--- src/rtl/prog_load_check_ctrl_if.sv ---
// Loader-side handshake bundle for prog_load_check_ctrl: valid/ready plus the
// entry kind, address and payload.
interface prog_load_check_ctrl_if #(
  parameter int XLEN    = 32,
  parameter int IMEM_AW = 6
);
  logic               load_valid;
  logic               load_ready;
  logic [1:0]         load_kind;
  logic [IMEM_AW-1:0] load_addr;
  logic [XLEN-1:0]    load_data;

  modport master (output load_valid, load_kind, load_addr, load_data,
                  input  load_ready);
  modport slave  (input  load_valid, load_kind, load_addr, load_data,
                  output load_ready);
endinterface

--- src/rtl/prog_load_check_ctrl.sv ---
// Program loader / result checker: loads imem and register file, runs the core
// for a bounded time, then sweeps the register file against an expected table.
// Optional feature macro: RUN_EARLY_HALT_EN (adds core_halt to end RUN early).
module prog_load_check_ctrl #(
  parameter int XLEN       = 32,
  parameter int IMEM_AW    = 6,
  parameter int REG_AW     = 5,
  parameter int RUN_CYCLES = 20
) (
  input  logic                clk,
  input  logic                reset,
  prog_load_check_ctrl_if.slave load,
  input  logic                start,
  input  logic                clear,
`ifdef RUN_EARLY_HALT_EN
  input  logic                core_halt,
`endif
  output logic                core_reset,
  output logic                imem_we,
  output logic [IMEM_AW-1:0]  imem_addr,
  output logic [XLEN-1:0]     imem_wdata,
  output logic                rf_we,
  output logic [REG_AW-1:0]   rf_waddr,
  output logic [XLEN-1:0]     rf_wdata,
  output logic [REG_AW-1:0]   rf_raddr,
  input  logic [XLEN-1:0]     rf_rdata,
  output logic                done,
  output logic                pass,
  output logic [REG_AW:0]     mismatch_count,
  output logic [REG_AW-1:0]   first_fail_reg
);

  localparam int NREGS = 1 << REG_AW;
  localparam int RUN_W = (RUN_CYCLES < 2) ? 1 : $clog2(RUN_CYCLES + 1);
  localparam logic [RUN_W-1:0] RUN_MAX  = RUN_W'(RUN_CYCLES);
  localparam logic [RUN_W-1:0] RUN_LAST = RUN_W'(RUN_CYCLES - 1);

  typedef enum logic [1:0] {IDLE, RUN, CHECK, DONE} state_t;

  state_t              state;
  logic [RUN_W-1:0]    run_cnt;
  logic [REG_AW-1:0]   chk_idx;
  logic [NREGS-1:0]    exp_mask;
  logic [XLEN-1:0]     exp_tab [NREGS];
  logic [REG_AW-1:0]   load_idx;
  logic                load_fire;
  logic                halt_req;
  logic                run_end;
  logic                chk_fail;
  logic [REG_AW:0]     count_next;

`ifdef RUN_EARLY_HALT_EN
  assign halt_req = core_halt;
`else
  assign halt_req = 1'b0;
`endif

  assign load.load_ready = (state == IDLE);
  assign load_fire       = load.load_valid && (state == IDLE);
  assign load_idx        = load.load_addr[REG_AW-1:0];
  assign run_end         = (run_cnt == RUN_LAST) || halt_req;
  assign rf_raddr        = chk_idx;
  assign chk_fail        = exp_mask[chk_idx] && (rf_rdata != exp_tab[chk_idx]);
  assign count_next      = mismatch_count + {{REG_AW{1'b0}}, chk_fail};

  // Expected values carry no reset; the mask alone decides which entries count.
  always_ff @(posedge clk) begin
    if (load_fire && load.load_kind == 2'b10)
      exp_tab[load_idx] <= load.load_data;
  end

  always_ff @(posedge clk or posedge reset) begin
    if (reset) begin
      state          <= IDLE;
      core_reset     <= 1'b1;
      imem_we        <= 1'b0;
      imem_addr      <= '0;
      imem_wdata     <= '0;
      rf_we          <= 1'b0;
      rf_waddr       <= '0;
      rf_wdata       <= '0;
      run_cnt        <= '0;
      chk_idx        <= '0;
      exp_mask       <= '0;
      done           <= 1'b0;
      pass           <= 1'b0;
      mismatch_count <= '0;
      first_fail_reg <= '0;
    end else begin
      imem_we <= 1'b0;
      rf_we   <= 1'b0;
      case (state)
        IDLE: begin
          core_reset <= 1'b1;
          if (load_fire) begin
            case (load.load_kind)
              2'b00: begin
                imem_we    <= 1'b1;
                imem_addr  <= load.load_addr;
                imem_wdata <= load.load_data;
              end
              2'b01: begin
                rf_we    <= (load_idx != '0);
                rf_waddr <= load_idx;
                rf_wdata <= load.load_data;
              end
              2'b10:   exp_mask[load_idx] <= 1'b1;
              default: ;
            endcase
          end
          // A start that coincides with an offered entry is dropped on purpose.
          if (start && !load.load_valid) begin
            run_cnt <= '0;
            chk_idx <= '0;
            if (RUN_CYCLES == 0) begin
              state <= CHECK;
            end else begin
              state      <= RUN;
              core_reset <= 1'b0;
            end
          end
        end
        RUN: begin
          if (run_end) begin
            state      <= CHECK;
            core_reset <= 1'b1;
          end else if (run_cnt != RUN_MAX) begin
            run_cnt <= run_cnt + 1'b1;
          end
        end
        CHECK: begin
          mismatch_count <= count_next;
          if (chk_fail && mismatch_count == '0)
            first_fail_reg <= chk_idx;
          chk_idx <= chk_idx + 1'b1;
          if (chk_idx == '1) begin
            state <= DONE;
            done  <= 1'b1;
            pass  <= (count_next == '0);
          end
        end
        DONE: begin
          if (clear) begin
            state          <= IDLE;
            done           <= 1'b0;
            pass           <= 1'b0;
            mismatch_count <= '0;
            first_fail_reg <= '0;
            exp_mask       <= '0;
          end
        end
        default: state <= IDLE;
      endcase
    end
  end

endmodule

--- src/flat_wrapper.sv ---
// flat-port wrapper written by rule: the top's interface ports become plain ports
module prog_load_check_ctrl_flat 
#(
  parameter int XLEN       = 32,
  parameter int IMEM_AW    = 6,
  parameter int REG_AW     = 5,
  parameter int RUN_CYCLES = 20
)
  (clk, reset, start, clear, core_reset, imem_we, imem_addr, imem_wdata, rf_we, rf_waddr, rf_wdata, rf_raddr, rf_rdata, done, pass, mismatch_count, first_fail_reg, load_load_valid, load_load_kind, load_load_addr, load_load_data, load_load_ready);
  prog_load_check_ctrl_if #(.XLEN(XLEN), .IMEM_AW(IMEM_AW)) load_i ();
  input  logic clk;
  input  logic reset;
  input  logic start;
  input  logic clear;
  output logic core_reset;
  output logic imem_we;
  output logic [IMEM_AW-1:0] imem_addr;
  output logic [XLEN-1:0] imem_wdata;
  output logic rf_we;
  output logic [REG_AW-1:0] rf_waddr;
  output logic [XLEN-1:0] rf_wdata;
  output logic [REG_AW-1:0] rf_raddr;
  input  logic [XLEN-1:0] rf_rdata;
  output logic done;
  output logic pass;
  output logic [REG_AW:0] mismatch_count;
  output logic [REG_AW-1:0] first_fail_reg;
  input wire logic [$bits(load_i.load_valid)-1:0] load_load_valid;
  input wire logic [$bits(load_i.load_kind)-1:0] load_load_kind;
  input wire logic [$bits(load_i.load_addr)-1:0] load_load_addr;
  input wire logic [$bits(load_i.load_data)-1:0] load_load_data;
  output wire logic [$bits(load_i.load_ready)-1:0] load_load_ready;
  assign load_i.load_valid = load_load_valid;
  assign load_i.load_kind = load_load_kind;
  assign load_i.load_addr = load_load_addr;
  assign load_i.load_data = load_load_data;
  assign load_load_ready = load_i.load_ready;
  prog_load_check_ctrl #(.XLEN(XLEN), .IMEM_AW(IMEM_AW), .REG_AW(REG_AW), .RUN_CYCLES(RUN_CYCLES)) u_core (.clk(clk), .reset(reset), .load(load_i), .start(start), .clear(clear), .core_reset(core_reset), .imem_we(imem_we), .imem_addr(imem_addr), .imem_wdata(imem_wdata), .rf_we(rf_we), .rf_waddr(rf_waddr), .rf_wdata(rf_wdata), .rf_raddr(rf_raddr), .rf_rdata(rf_rdata), .done(done), .pass(pass), .mismatch_count(mismatch_count), .first_fail_reg(first_fail_reg));
endmodule
--- config.mk ---
export PLATFORM = asap7
export DESIGN_NAME = prog_load_check_ctrl_flat
export DESIGN_NICKNAME = d
export VERILOG_FILES = /design/src/rtl/prog_load_check_ctrl_if.sv /design/src/rtl/prog_load_check_ctrl.sv /design/src/flat_wrapper.sv
export SDC_FILE = /design/constraint.sdc
export NUM_CORES = 1
export LEC_CHECK = 0
export BUFFER_PORTS_ARGS = -buffer_cell BUFx2_ASAP7_75t_R
export CORE_ASPECT_RATIO = 2
export CORE_UTILIZATION = 60
export CORNER = TC
export CTS_CLUSTER_DIAMETER = 20
export CTS_CLUSTER_SIZE = 30
export DETAILED_ROUTE_END_ITERATION = 12
export PLACE_DENSITY = 0.81
export SLEW_MARGIN = 5
export SYNTH_ARGS = -nofsm -noshare
export SYNTH_HDL_FRONTEND = slang
export SYNTH_SLANG_ARGS = --single-unit
--- constraint.sdc ---
# times in ps, capacitances in fF
create_clock -name clk -period 880 [get_ports clk]
set_clock_uncertainty 10 [all_clocks]
set_input_delay 264 -clock clk [delete_from_list [all_inputs] [get_ports clk]]
set_output_delay 264 -clock clk [all_outputs]
set_load 2 [all_outputs]
==> flow_summary.yaml, run 1 <==
layout:
  area.growth.synth_to_final_pct: 3.329
  largest_reg_flops: 1024
  nets: 6000
  top_register: "u_core.exp_tab"
  drive_gt1_share_pct: 35.30
  n_antenna_cell: 0
drt:
  drt_wl_total_um: 19100
  post_drt_wl_per_cell_um: 2.980
  ant_nets: 0
  vias: 54558
  highest_layer: "M6"
  dr_wl_m4_um: 2302
  initialDrtViolationCount: 1281
  vias_per_cell: 8.510
  m3_length_um: 10010
  firstDrtPassIters: 4
  drc_errors: 0
  wl_m2_um: 6242
sta:
  finalHoldViolCount: 0
  tns_ps: 0
  timing.final.crit_share_pct: 85.56
  final-max-slew-violation-count: 4
  finalWorstSetupSlack_ps: 127.1
  min_period_ps: 752.9
  tightest_slew_ps: 321.0
  clock.fmax_mhz: 1328
  setup_viol: 0
  relSlewSlack_pct: -0.3164
  rsz0062_at_grt: "false"
job:
  drv_cap: 0
synth:
  seq_area_frac_synth_pct: 44.12
  synth_cell_types: 44
  async_flop_share_pct: 11.65
  netlist_area_um2: 792.7
  synth_flop_cell: "DFFHQNx1"
  ys_warn_count: 1
  ys_seq_elements: 1159
  syn_area_per_cell_um2: 0.1322
  synthCells: 5995
clocking:
  cts_tree: "done"
  cts_inserted_buffers: 44
  clk_latency_ps: 99
  clk_root_buffer_cell: "BUFx16f"
  h-tree-depth: 2
  cts_buffer_depth: 3
  cts_resized: 0
  cts_setup_buffers: 0
  postCtsHoldBufs: 0
  clk_pin_slew_worst_paths_ps: 28
  clock_sinks: 1159
status:
  status: "complete, but fails checks"
  violations: "max-slew violations"
placement:
  port-buffer-count: 173
  gp_congestion: 0.5833
  dp_slack_ps: 157.2
  hpwl_um: 11730
pwr:
  switchingPower_mw: 1.042
  swShare_pct: 27.73
  p_per_area_mw_per_mm2: 4586
  p_leak_nw: 851.5
  pwr-share-clk_pct: 26.8
  vdd_drop_max_uv: 2957
  pwr-share-comb_pct: 23.1
  pwr-share-seq_pct: 50.1
  p_int_mw: 2.714
critical_path:
  slowest_delay_ps: 143
  end_kind: "flip-flop"
  cp.arrival_ps: 817
  path_cells: "NOR2x1 -> BUFx6f -> AO22x1 -> OR3x1 -> OA211x2 -> OA21x2 -> OR5x1 -> OR4x1 -> OA21x2 -> NAND2x1 -> AO221x2"
  startpoint_type: "flip-flop"
  critPathKind: "flip-flop to flip-flop"
  critPathSlowestCell: "DFFASRHQNx1"
  worstPathMaxFanout: 27
  crit_top_cell: "OA21x2"
  cp.required_ps: 944
grt:
  grt_pass1_vias: 48908
  track_usage_pct: 15.07
  globalRoute.totalOverflow: 0
  grt_max_degree: 131
  grt_pass1_wl_um: 28130
floorplan:
  core_region_area_mm2: 0.001316
  rows: 190
  io_pins: 174
  dieArea_mm2: 0.001479
  start_util_pct: 60.25
  die_w_um: 27.70
  die_h_um: 53.40
hold_path:
  hp-class: "flip-flop to flip-flop"
-- worst paths after layout --
check | startpoint | end | slack [ps] | cells past startpoint
max | u_core.rf_raddr[2]$_DFFE_PP0P_ | u_core.mismatch_count[4]$_DFFE_PP0P_ | 127 | 11
min | u_core.done$_DFFE_PP0P_ | u_core.done$_DFFE_PP0P_ | 47 | 1
max reg2reg | u_core.rf_raddr[2]$_DFFE_PP0P_ | u_core.mismatch_count[4]$_DFFE_PP0P_ | 127 | 11
min reg2reg | u_core.done$_DFFE_PP0P_ | u_core.done$_DFFE_PP0P_ | 47 | 1
max in group asynchronous | reset | u_core.imem_wdata[20]$_DFFE_PP0P_ | 497 | 3
min in group asynchronous | reset | u_core.imem_wdata[31]$_DFFE_PP0P_ | 177 | 2
-- cell families after synthesis --
kind of cell / Yosys count / synth area share, %
AO/OA/AOI/OAI: 2122 / 27.67
AND/OR/NAND/NOR: 1927 / 21.66
flip-flops: 1159 / 44.12
buffers and inverters: 778 / 6.387
XOR/XNOR: 8 / 0.1618
other: 1 / 0.005518
-- routing by layer --
metal | GRT usage (%) | vias to the layer above
M1 | - | 19763
M2 | 33.75 | 30466
M3 | 33.43 | 3991
M4 | 2.733 | 331
M5 | 2.972 | 7
M6 | 0 | 0
M7 | 0 | -
-- cells in the mapped netlist (8+ instances only) --
library cell / count / share of area [%]
AOI221x1: 17 / 0.44
AND4x1: 18 / 0.23
OA21x2: 1092 / 14
NAND3x1: 22 / 0.45
OR5x1: 10 / 0.15
OAI21x1: 21 / 0.31
NOR2x1: 136 / 1.5
AND3x1: 45 / 0.50
AO221x1: 26 / 0.48
AOI21x1: 8 / 0.12
AO32x1: 19 / 0.28
DFFASRHQNx1: 135 / 6.5
NOR3x1: 9 / 0.18
OA211x2: 102 / 1.5
OR3x1: 101 / 1.1
AOI22x1: 31 / 0.57
OR4x1: 16 / 0.21
BUFx3: 15 / 0.17
DFFHQNx1: 1024 / 38
AND2x2: 441 / 4.9
BUFx2: 533 / 4.9
NAND2x1: 1061 / 12
AO22x1: 125 / 2.1
OR2x2: 67 / 0.74
AO21x1: 652 / 7.2
INVx1: 224 / 1.2
-- cells in the final DEF (no fill, tap or decap), types with 19 or more instances in the layout --
cell         instances
AND2x2             441
AND3x1              45
AO21x1             652
AO221x1             26
AO22x1             125
AO32x1              19
AOI22x1             31
BUFx2              185
BUFx24              41
BUFx3               84
BUFx6f              36
DFFASRHQNx1        135
DFFHQNx1          1024
INVx1              220
NAND2x1           1061
NAND3x1             22
NOR2x1             136
OA211x2            102
OA21x2            1092
OAI21x1             21
OR2x2               67
OR3x1              101
TIEHIx1            135
-- layout make-up --
type                    count  area, µm²
fillers                  6507      496.7
repair buffers            300      26.87
well taps                 476      13.88
tie cells                 135      5.905
clock inverters             1     0.3208
inverters                 226      10.12
clock buffers              57      19.97
multi-input cells        4057      392.3
flip-flops and latches   1159      349.8
-- through the flow --
stage | hold WS [ps] | area [µm²] | total power, mW | std cells | utilization [%]
after floorplan | 45.17 | 798.6 | 2.666 | 6129 | -
final | 46.69 | 819.1 | 3.757 | 6411 | 62.25
after global placement | 47.60 | 798.8 | 2.790 | 6353 | 60.71
after global routing | 50.18 | 819.1 | 3.833 | 6411 | 62.25
after detailed placement | 47.98 | 798.8 | 2.801 | 6353 | 60.71
after CTS | 47.52 | 819.1 | 3.753 | 6411 | 62.25
-- worst max-delay path, delay by kind of cell, from the launching register on --
family,cells,cell delay [ps]
compound gates,5,195
buf+inv,1,54
flops,1,143
simple gates,5,290
-- power groups by stage --
stage,combinational (mW),sequential [mW],clock (mW)
final,0.868,1.88,1.01
after global routing,0.903,1.89,1.04
after CTS,0.862,1.89,1.00
after detailed placement,0.858,1.94,0
after global placement,0.851,1.94,0
after floorplan,0.736,1.93,0
(Power assumes the default switching activity.)
==> run 2, diff against run 1 <==
Settings changed: BUFFER_PORTS_ARGS -buffer_cell BUFx2_ASAP7_75t_R to -buffer_cell BUFx4_ASAP7_75t_R.
==> run 2 against run 1 <==
The flow still finishes with violations (max-slew violations). Register-to-register slack improved by 8 ps. Final area rose by 0.88%. Via count rose by 0.39%. Wire length rose by 0.55%. Die area did not move. Global-route usage barely moved.
==> flow_summary.yaml, run 2 (same netlist as run 1, synthesis figures left out) <==
status:
  status: "complete, but fails checks"
  violations: "max-slew violations"
floorplan:
  die_h_um: 53.40
  io_pins: 174
  rows: 190
  start_util_pct: 60.25
  core_region_area_mm2: 0.001316
  die_w_um: 27.70
  dieArea_mm2: 0.001479
job:
  drv_cap: 0
sta:
  finalHoldViolCount: 0
  tightest_slew_ps: 356.7
  whs_ps: 46.87
  rsz0062_at_grt: "false"
  relSlewSlack_pct: -11.48
  setup_viol: 0
  min_period_ps: 744.7
  final-max-slew-violation-count: 49
  timing.final.crit_share_pct: 84.63
  clock.fmax_mhz: 1343
  tns_ps: 0
drt:
  drc_errors: 0
  ant_nets: 0
  vias_per_cell: 8.517
  drt_wl_total_um: 19210
  post_drt_wl_per_cell_um: 2.987
  firstDrtPassIters: 5
  initialDrtViolationCount: 1273
  vias: 54771
critical_path:
  critPathSlowestCell: "DFFASRHQNx1"
  cp.required_ps: 944
  slowest_delay_ps: 110
  crit_top_cell: "OR5x1"
  startpoint_type: "flip-flop"
  end_kind: "flip-flop"
  worstPathMaxFanout: 135
  path_cells: "BUFx10 -> AND2x2 -> AO21x1 -> AOI221x1 -> AOI22x1 -> AO32x1 -> OR5x1 -> OR5x1 -> OR4x1 -> OA21x2 -> NAND2x1 -> AO221x2"
  critPathKind: "flip-flop to flip-flop"
  cp.arrival_ps: 808
clocking:
  cts_tree: "done"
  cts_buffer_depth: 3
  clk_root_buffer_cell: "BUFx16f"
  postCtsHoldBufs: 0
  h-tree-depth: 2
  cts_resized: 0
  clock_sinks: 1159
  cts_inserted_buffers: 44
  clk_pin_slew_worst_paths_ps: 21
  cts_setup_buffers: 0
  clk_latency_ps: 95
placement:
  dpl.cell_count: 6370
  port-buffer-count: 173
  hpwl_um: 11940
  gp_congestion: 0.5881
layout:
  top_register: "u_core.exp_tab"
  layout_common_cells: "OA21x2 (1,092), NAND2x1 (1,061), DFFHQNx1 (1,024), AO21x1 (652), AND2x2 (441)"
  area.growth.synth_to_final_pct: 4.234
  fillCellCount: 6580
  largest_reg_flops: 1024
  final_cells: 6431
  nets: 6019
  n_antenna_cell: 0
  drive_gt1_share_pct: 35.52
  layout_commonest_cell: "OA21x2"
hold_path:
  hp-class: "flip-flop to flip-flop"
grt:
  track_usage_pct: 15.12
  globalRoute.totalOverflow: 0
  grt_max_degree: 136
  grt_pass1_wl_um: 28220
  grt_pass1_vias: 49010
pwr:
  vdd_drop_max_uv: 2916
  power_mw: 3.801
  p_per_area_mw_per_mm2: 4601
  p_leak_nw: 866.6
## run 2: report_power, final
part / total, mW / internal (mW) / leakage (nW) / switching [mW]
logic: 0.909 / 0.460 / 593 / 0.448
registers: 1.89 / 1.79 / 242 / 0.0970
clock network: 1.01 / 0.511 / 32.3 / 0.496
total: 3.80 / 2.76 / 867 / 1.04
## run 2: final cells by class
class | count | area (µm²) | area share (%)
multi-input cells | 4057 | 392.3 | 47.47
flip-flops and latches | 1159 | 349.8 | 42.33
repair buffers | 319 | 33.99 | 4.113
clock buffers | 58 | 20.05 | 2.426
well taps | 476 | 13.88 | 1.680
inverters | 226 | 10.10 | 1.223
tie cells | 135 | 5.905 | 0.7146
clock inverters | 1 | 0.3208 | 0.03882
## run 2: final timing paths
| check | slack [ps] | start | end | depth (start not counted) |
|---|---|---|---|---|
| setup / recovery | 135 | u_core.rf_raddr[0]$_DFFE_PP0P_ | u_core.mismatch_count[4]$_DFFE_PP0P_ | 12 |
| hold / removal | 47 | u_core.done$_DFFE_PP0P_ | u_core.done$_DFFE_PP0P_ | 1 |
| setup reg to reg | 135 | u_core.rf_raddr[0]$_DFFE_PP0P_ | u_core.mismatch_count[4]$_DFFE_PP0P_ | 12 |
| hold reg to reg | 47 | u_core.done$_DFFE_PP0P_ | u_core.done$_DFFE_PP0P_ | 1 |
| max in group asynchronous | 521 | reset | u_core.imem_wdata[13]$_DFFE_PP0P_ | 3 |
| min in group asynchronous | 175 | reset | u_core.imem_addr[3]$_DFFE_PP0P_ | 2 |
## run 2: per-stage QoR
stage	instance area [µm²]	setup slack, ps	utilization, %
6_report	826.3	135.3	62.80
5_1_grt	826.3	123.9	62.80
4_1_cts	825.4	150.6	62.73
3_5_place_dp	805.1	155.2	61.18
3_3_place_gp	805.1	152.1	61.18
2_1_floorplan	798.6	92.27	-
## run 2: worst max-delay path: cells and delay by family, from the launching register on
kind                   cells  cell delay (ps)
buffers and inverters      1               57
DFF                        1              110
and+or+nand+nor            5              238
AOI/OAI and AO/OA          6              210
## run 2: routing by layer
layer  part of all wire, %  wire length, µm  track usage, %  vias to the layer above
M4                      12             2348           2.594                      341
M3                      52             9917           33.14                     4032
M7                       0                0               0                        -
M6                   0.021                4               0                        0
M2                      33             6313           34.07                    30588
M5                     3.3              625           3.386                        8
M1                       -                -               -                    19802
==> run 3, diff against run 2 <==
Settings changed: ABC_AREA set to 1.
Clock period 880 ps to 700 ps, I/O delays scaled along.
==> run 3 against run 2 <==
The run now ends clean. Combinational power grew to 4.1 times the previous value. Non-clock buffer count is 94 higher. Worst hold slack worse by 0.070 ps. Wire length is 26% higher. Final cell count is 30% higher. Die area is 19% higher. Via count is 23% higher. Core utilization is 0.23 points lower. Sequential power is 29% higher. Clock power is 26% higher. Largest cell class unchanged.
==> flow_summary.yaml, run 3 <==
status:
  status: "finished clean"
clocking:
  clk_pin_slew_worst_paths_ps: 23
  clock_sinks: 1159
  postCtsHoldBufs: 0
  h-tree-depth: 2
  cts_tree: "done"
  clk_root_buffer_cell: "BUFx16f"
  clk_latency_ps: 95
  cts_buffer_depth: 3
  cts_inserted_buffers: 44
sta:
  setup_viol: 0
  relSlewSlack_pct: 19.64
  whs_ps: 46.80
  final-max-slew-violation-count: 0
  tns_ps: 0
  clock.fmax_mhz: 1432
  rsz0062_at_grt: "false"
  tightest_slew_ps: 257.2
  finalWorstSetupSlack_ps: 1.836
  min_period_ps: 698.2
  finalHoldViolCount: 0
  timing.final.crit_share_pct: 99.74
layout:
  layout_common_cells: "NOR2x1 (1,281), NAND2x1 (1,192), DFFHQNx1 (1,024), INVx1 (859), OAI21x1 (781)"
  design_area_um2: 988.5
  area.growth.synth_to_final_pct: 3.584
  seq_area_um2: 349.8
  fillCellCount: 8238
  layout_commonest_cell: "NOR2x1"
  drive_gt1_share_pct: 14.91
  n_antenna_cell: 0
  final_cells: 8387
  nets: 7935
  multiInputGateArea_um2: 514.5
  top_register: "u_core.exp_tab"
  largest_reg_flops: 1024
  postLayoutCoreUtil_pct: 62.56
synth:
  ys_seq_elements: 1159
  synthCells: 7869
  synth_flop_cell: "DFFHQNx1"
  syn_area_per_cell_um2: 0.1213
  yosysMostFrequentCell: "NOR2x1"
  yosysTopAreaCell: "DFFHQNx1"
  netlist_area_um2: 954.3
  seq_area_frac_synth_pct: 36.65
  synth_cell_types: 38
  ys_warn_count: 1
  synth_common_cells: "NOR2x1 (1,281), NAND2x1 (1,192), DFFHQNx1 (1,024)"
  synth_top_cell_area_share_pct: 31.29
  async_flop_share_pct: 11.65
  synthTopCellsByArea: "DFFHQNx1 (31%), NOR2x1 (12%), NAND2x1 (11%), OAI21x1 (9.5%), OA21x2 (6.9%)"
floorplan:
  rows: 208
  core_region_area_mm2: 0.001580
  die_h_um: 58.40
  dieArea_mm2: 0.001764
  start_util_pct: 60.40
  die_w_um: 30.20
  io_pins: 174
pwr:
  power_mw: 7.456
  vdd_drop_max_uv: 5065
  p_leak_nw: 899.9
  p_per_area_mw_per_mm2: 7543
critical_path:
  crit_family: "simple AND/OR/NAND/NOR gates"
  rr_endpoint: "u_core.pass$_DFFE_PP0P_"
  startpoint_type: "flip-flop"
  critPathSlowestCell: "BUFx4"
  worst-path-buf-inv: 5
  path_cells: "BUFx6f -> INVx11 -> BUFx4 -> NAND2x1 -> NAND3x1 -> INVx1 -> OAI21x1 -> OAI21x1 -> NOR2x1 -> OAI21x1 -> NAND2x1 -> NAND2x1 -> NOR2x1 -> NAND2x1 -> NOR2x1 -> AOI21x1 -> BUFx3 -> NOR2x1 -> OAI21x1 -> NOR2x1 -> NAND3x1 -> OAI21x1"
  critPathKind: "flip-flop to flip-flop"
  cp.arrival_ps: 779
  cp.required_ps: 781
  r2r_slack_ps: 2
  slowest_delay_ps: 82
  r2r_start: "u_core.rf_raddr[0]$_DFFE_PP0P_"
  end_kind: "flip-flop"
  worstPathMaxFanout: 40
  reg2regPathDepth: 22
  cp-startpoint: "u_core.rf_raddr[0]$_DFFE_PP0P_"
drt:
  drc_errors: 0
  post_drt_wl_per_cell_um: 2.895
  firstDrtPassIters: 4
  drt_wl_total_um: 24280
  initialDrtViolationCount: 1213
  vias: 67495
  vias_per_cell: 8.048
  ant_nets: 0
hold_path:
  holdPathStages: 1
  holdPathEnd: "u_core.exp_mask[5]$_DFFE_PP0P_"
  hp-class: "flip-flop to flip-flop"
  worstHoldStart: "u_core.exp_mask[5]$_DFFE_PP0P_"
placement:
  dpl.cell_count: 8333
  hpwl_um: 16520
  gp_congestion: 0.6258
  port-buffer-count: 173
  place_area_um2: 968.5
  dp_slack_ps: 40.90
grt:
  track_usage_pct: 16.38
  globalRoute.totalOverflow: 0
  grt_pass1_wl_um: 35540
  grt_max_degree: 95
  grt_pass1_vias: 61378
job:
  drv_cap: 0
## run 3: changes by cell type after synthesis, moves of 127 or more
cell	delta
OAI21x1	+760
INVx1	+638
OA21x2	-451
AND2x2	-402
NAND2x1	+131
NOR2x1	+1145
BUFx2	-140
AO21x1	-127
AOI21x1	+551
## run 3: kinds of logic (layout without fill, tap and decap cells)
kind of cell	Yosys count	after routing	share of synthesized area, %
flops	1159	1159	36.65
xor+xnor	8	8	0.1344
compound gates	2554	2554	28.77
simple gates	2678	2678	25.01
buf+inv	1469	1332	9.428
other cells	1	135	0.004584
## run 3: cell type report
class,count,share of cell area [%]
Multi-Input combinational cell,5240,52.05
Sequential cell,1159,35.38
Timing Repair Buffer,413,4.525
Inverter,865,3.884
Clock buffer,53,1.991
Tap cell,521,1.537
Tie cell,135,0.5974
Clock inverter,1,0.03245
## run 3: layer usage
layer  vias to the layer above  wire (µm)  global-route usage, %
M7                           -          0                      0
M6                           0          5                      0
M5                           4        969                  4.243
M4                         455       3301                  2.638
M3                        4857      12970                  37.23
M2                       37415       7041                  34.89
M1                       24764          -                      -
## run 3: what timing repair did
action,in CTS,in global routing
resized for setup,0,1
setup buffers,0,0
endpoints found under the setup margin,0,2
## run 3: how the worst max path moves through the flow
| stage | end | slack [ps] | depth (start not counted) |
|---|---|---|---|
| 4_1_cts | u_core.pass$_DFFE_PP0P_ | 39 | 22 |
| 5_1_grt | u_core.pass$_DFFE_PP0P_ | 0.2 | 22 |
| 3_3_place_gp | u_core.mismatch_count[0]$_DFFE_PP0P_ | 46 | 21 |
| 6_report | u_core.pass$_DFFE_PP0P_ | 2 | 22 |
| 2_1_floorplan | u_core.exp_tab[13][10]$_DFFE_PP_ | 193 | 9 |
| 3_5_place_dp | u_core.pass$_DFFE_PP0P_ | 41 | 21 |
## run 3: power breakdown
group	switching, mW	internal [mW]	leakage, nW
clock network	0.636	0.636	32.0
registers	0.165	2.27	243
logic	2.41	1.33	625
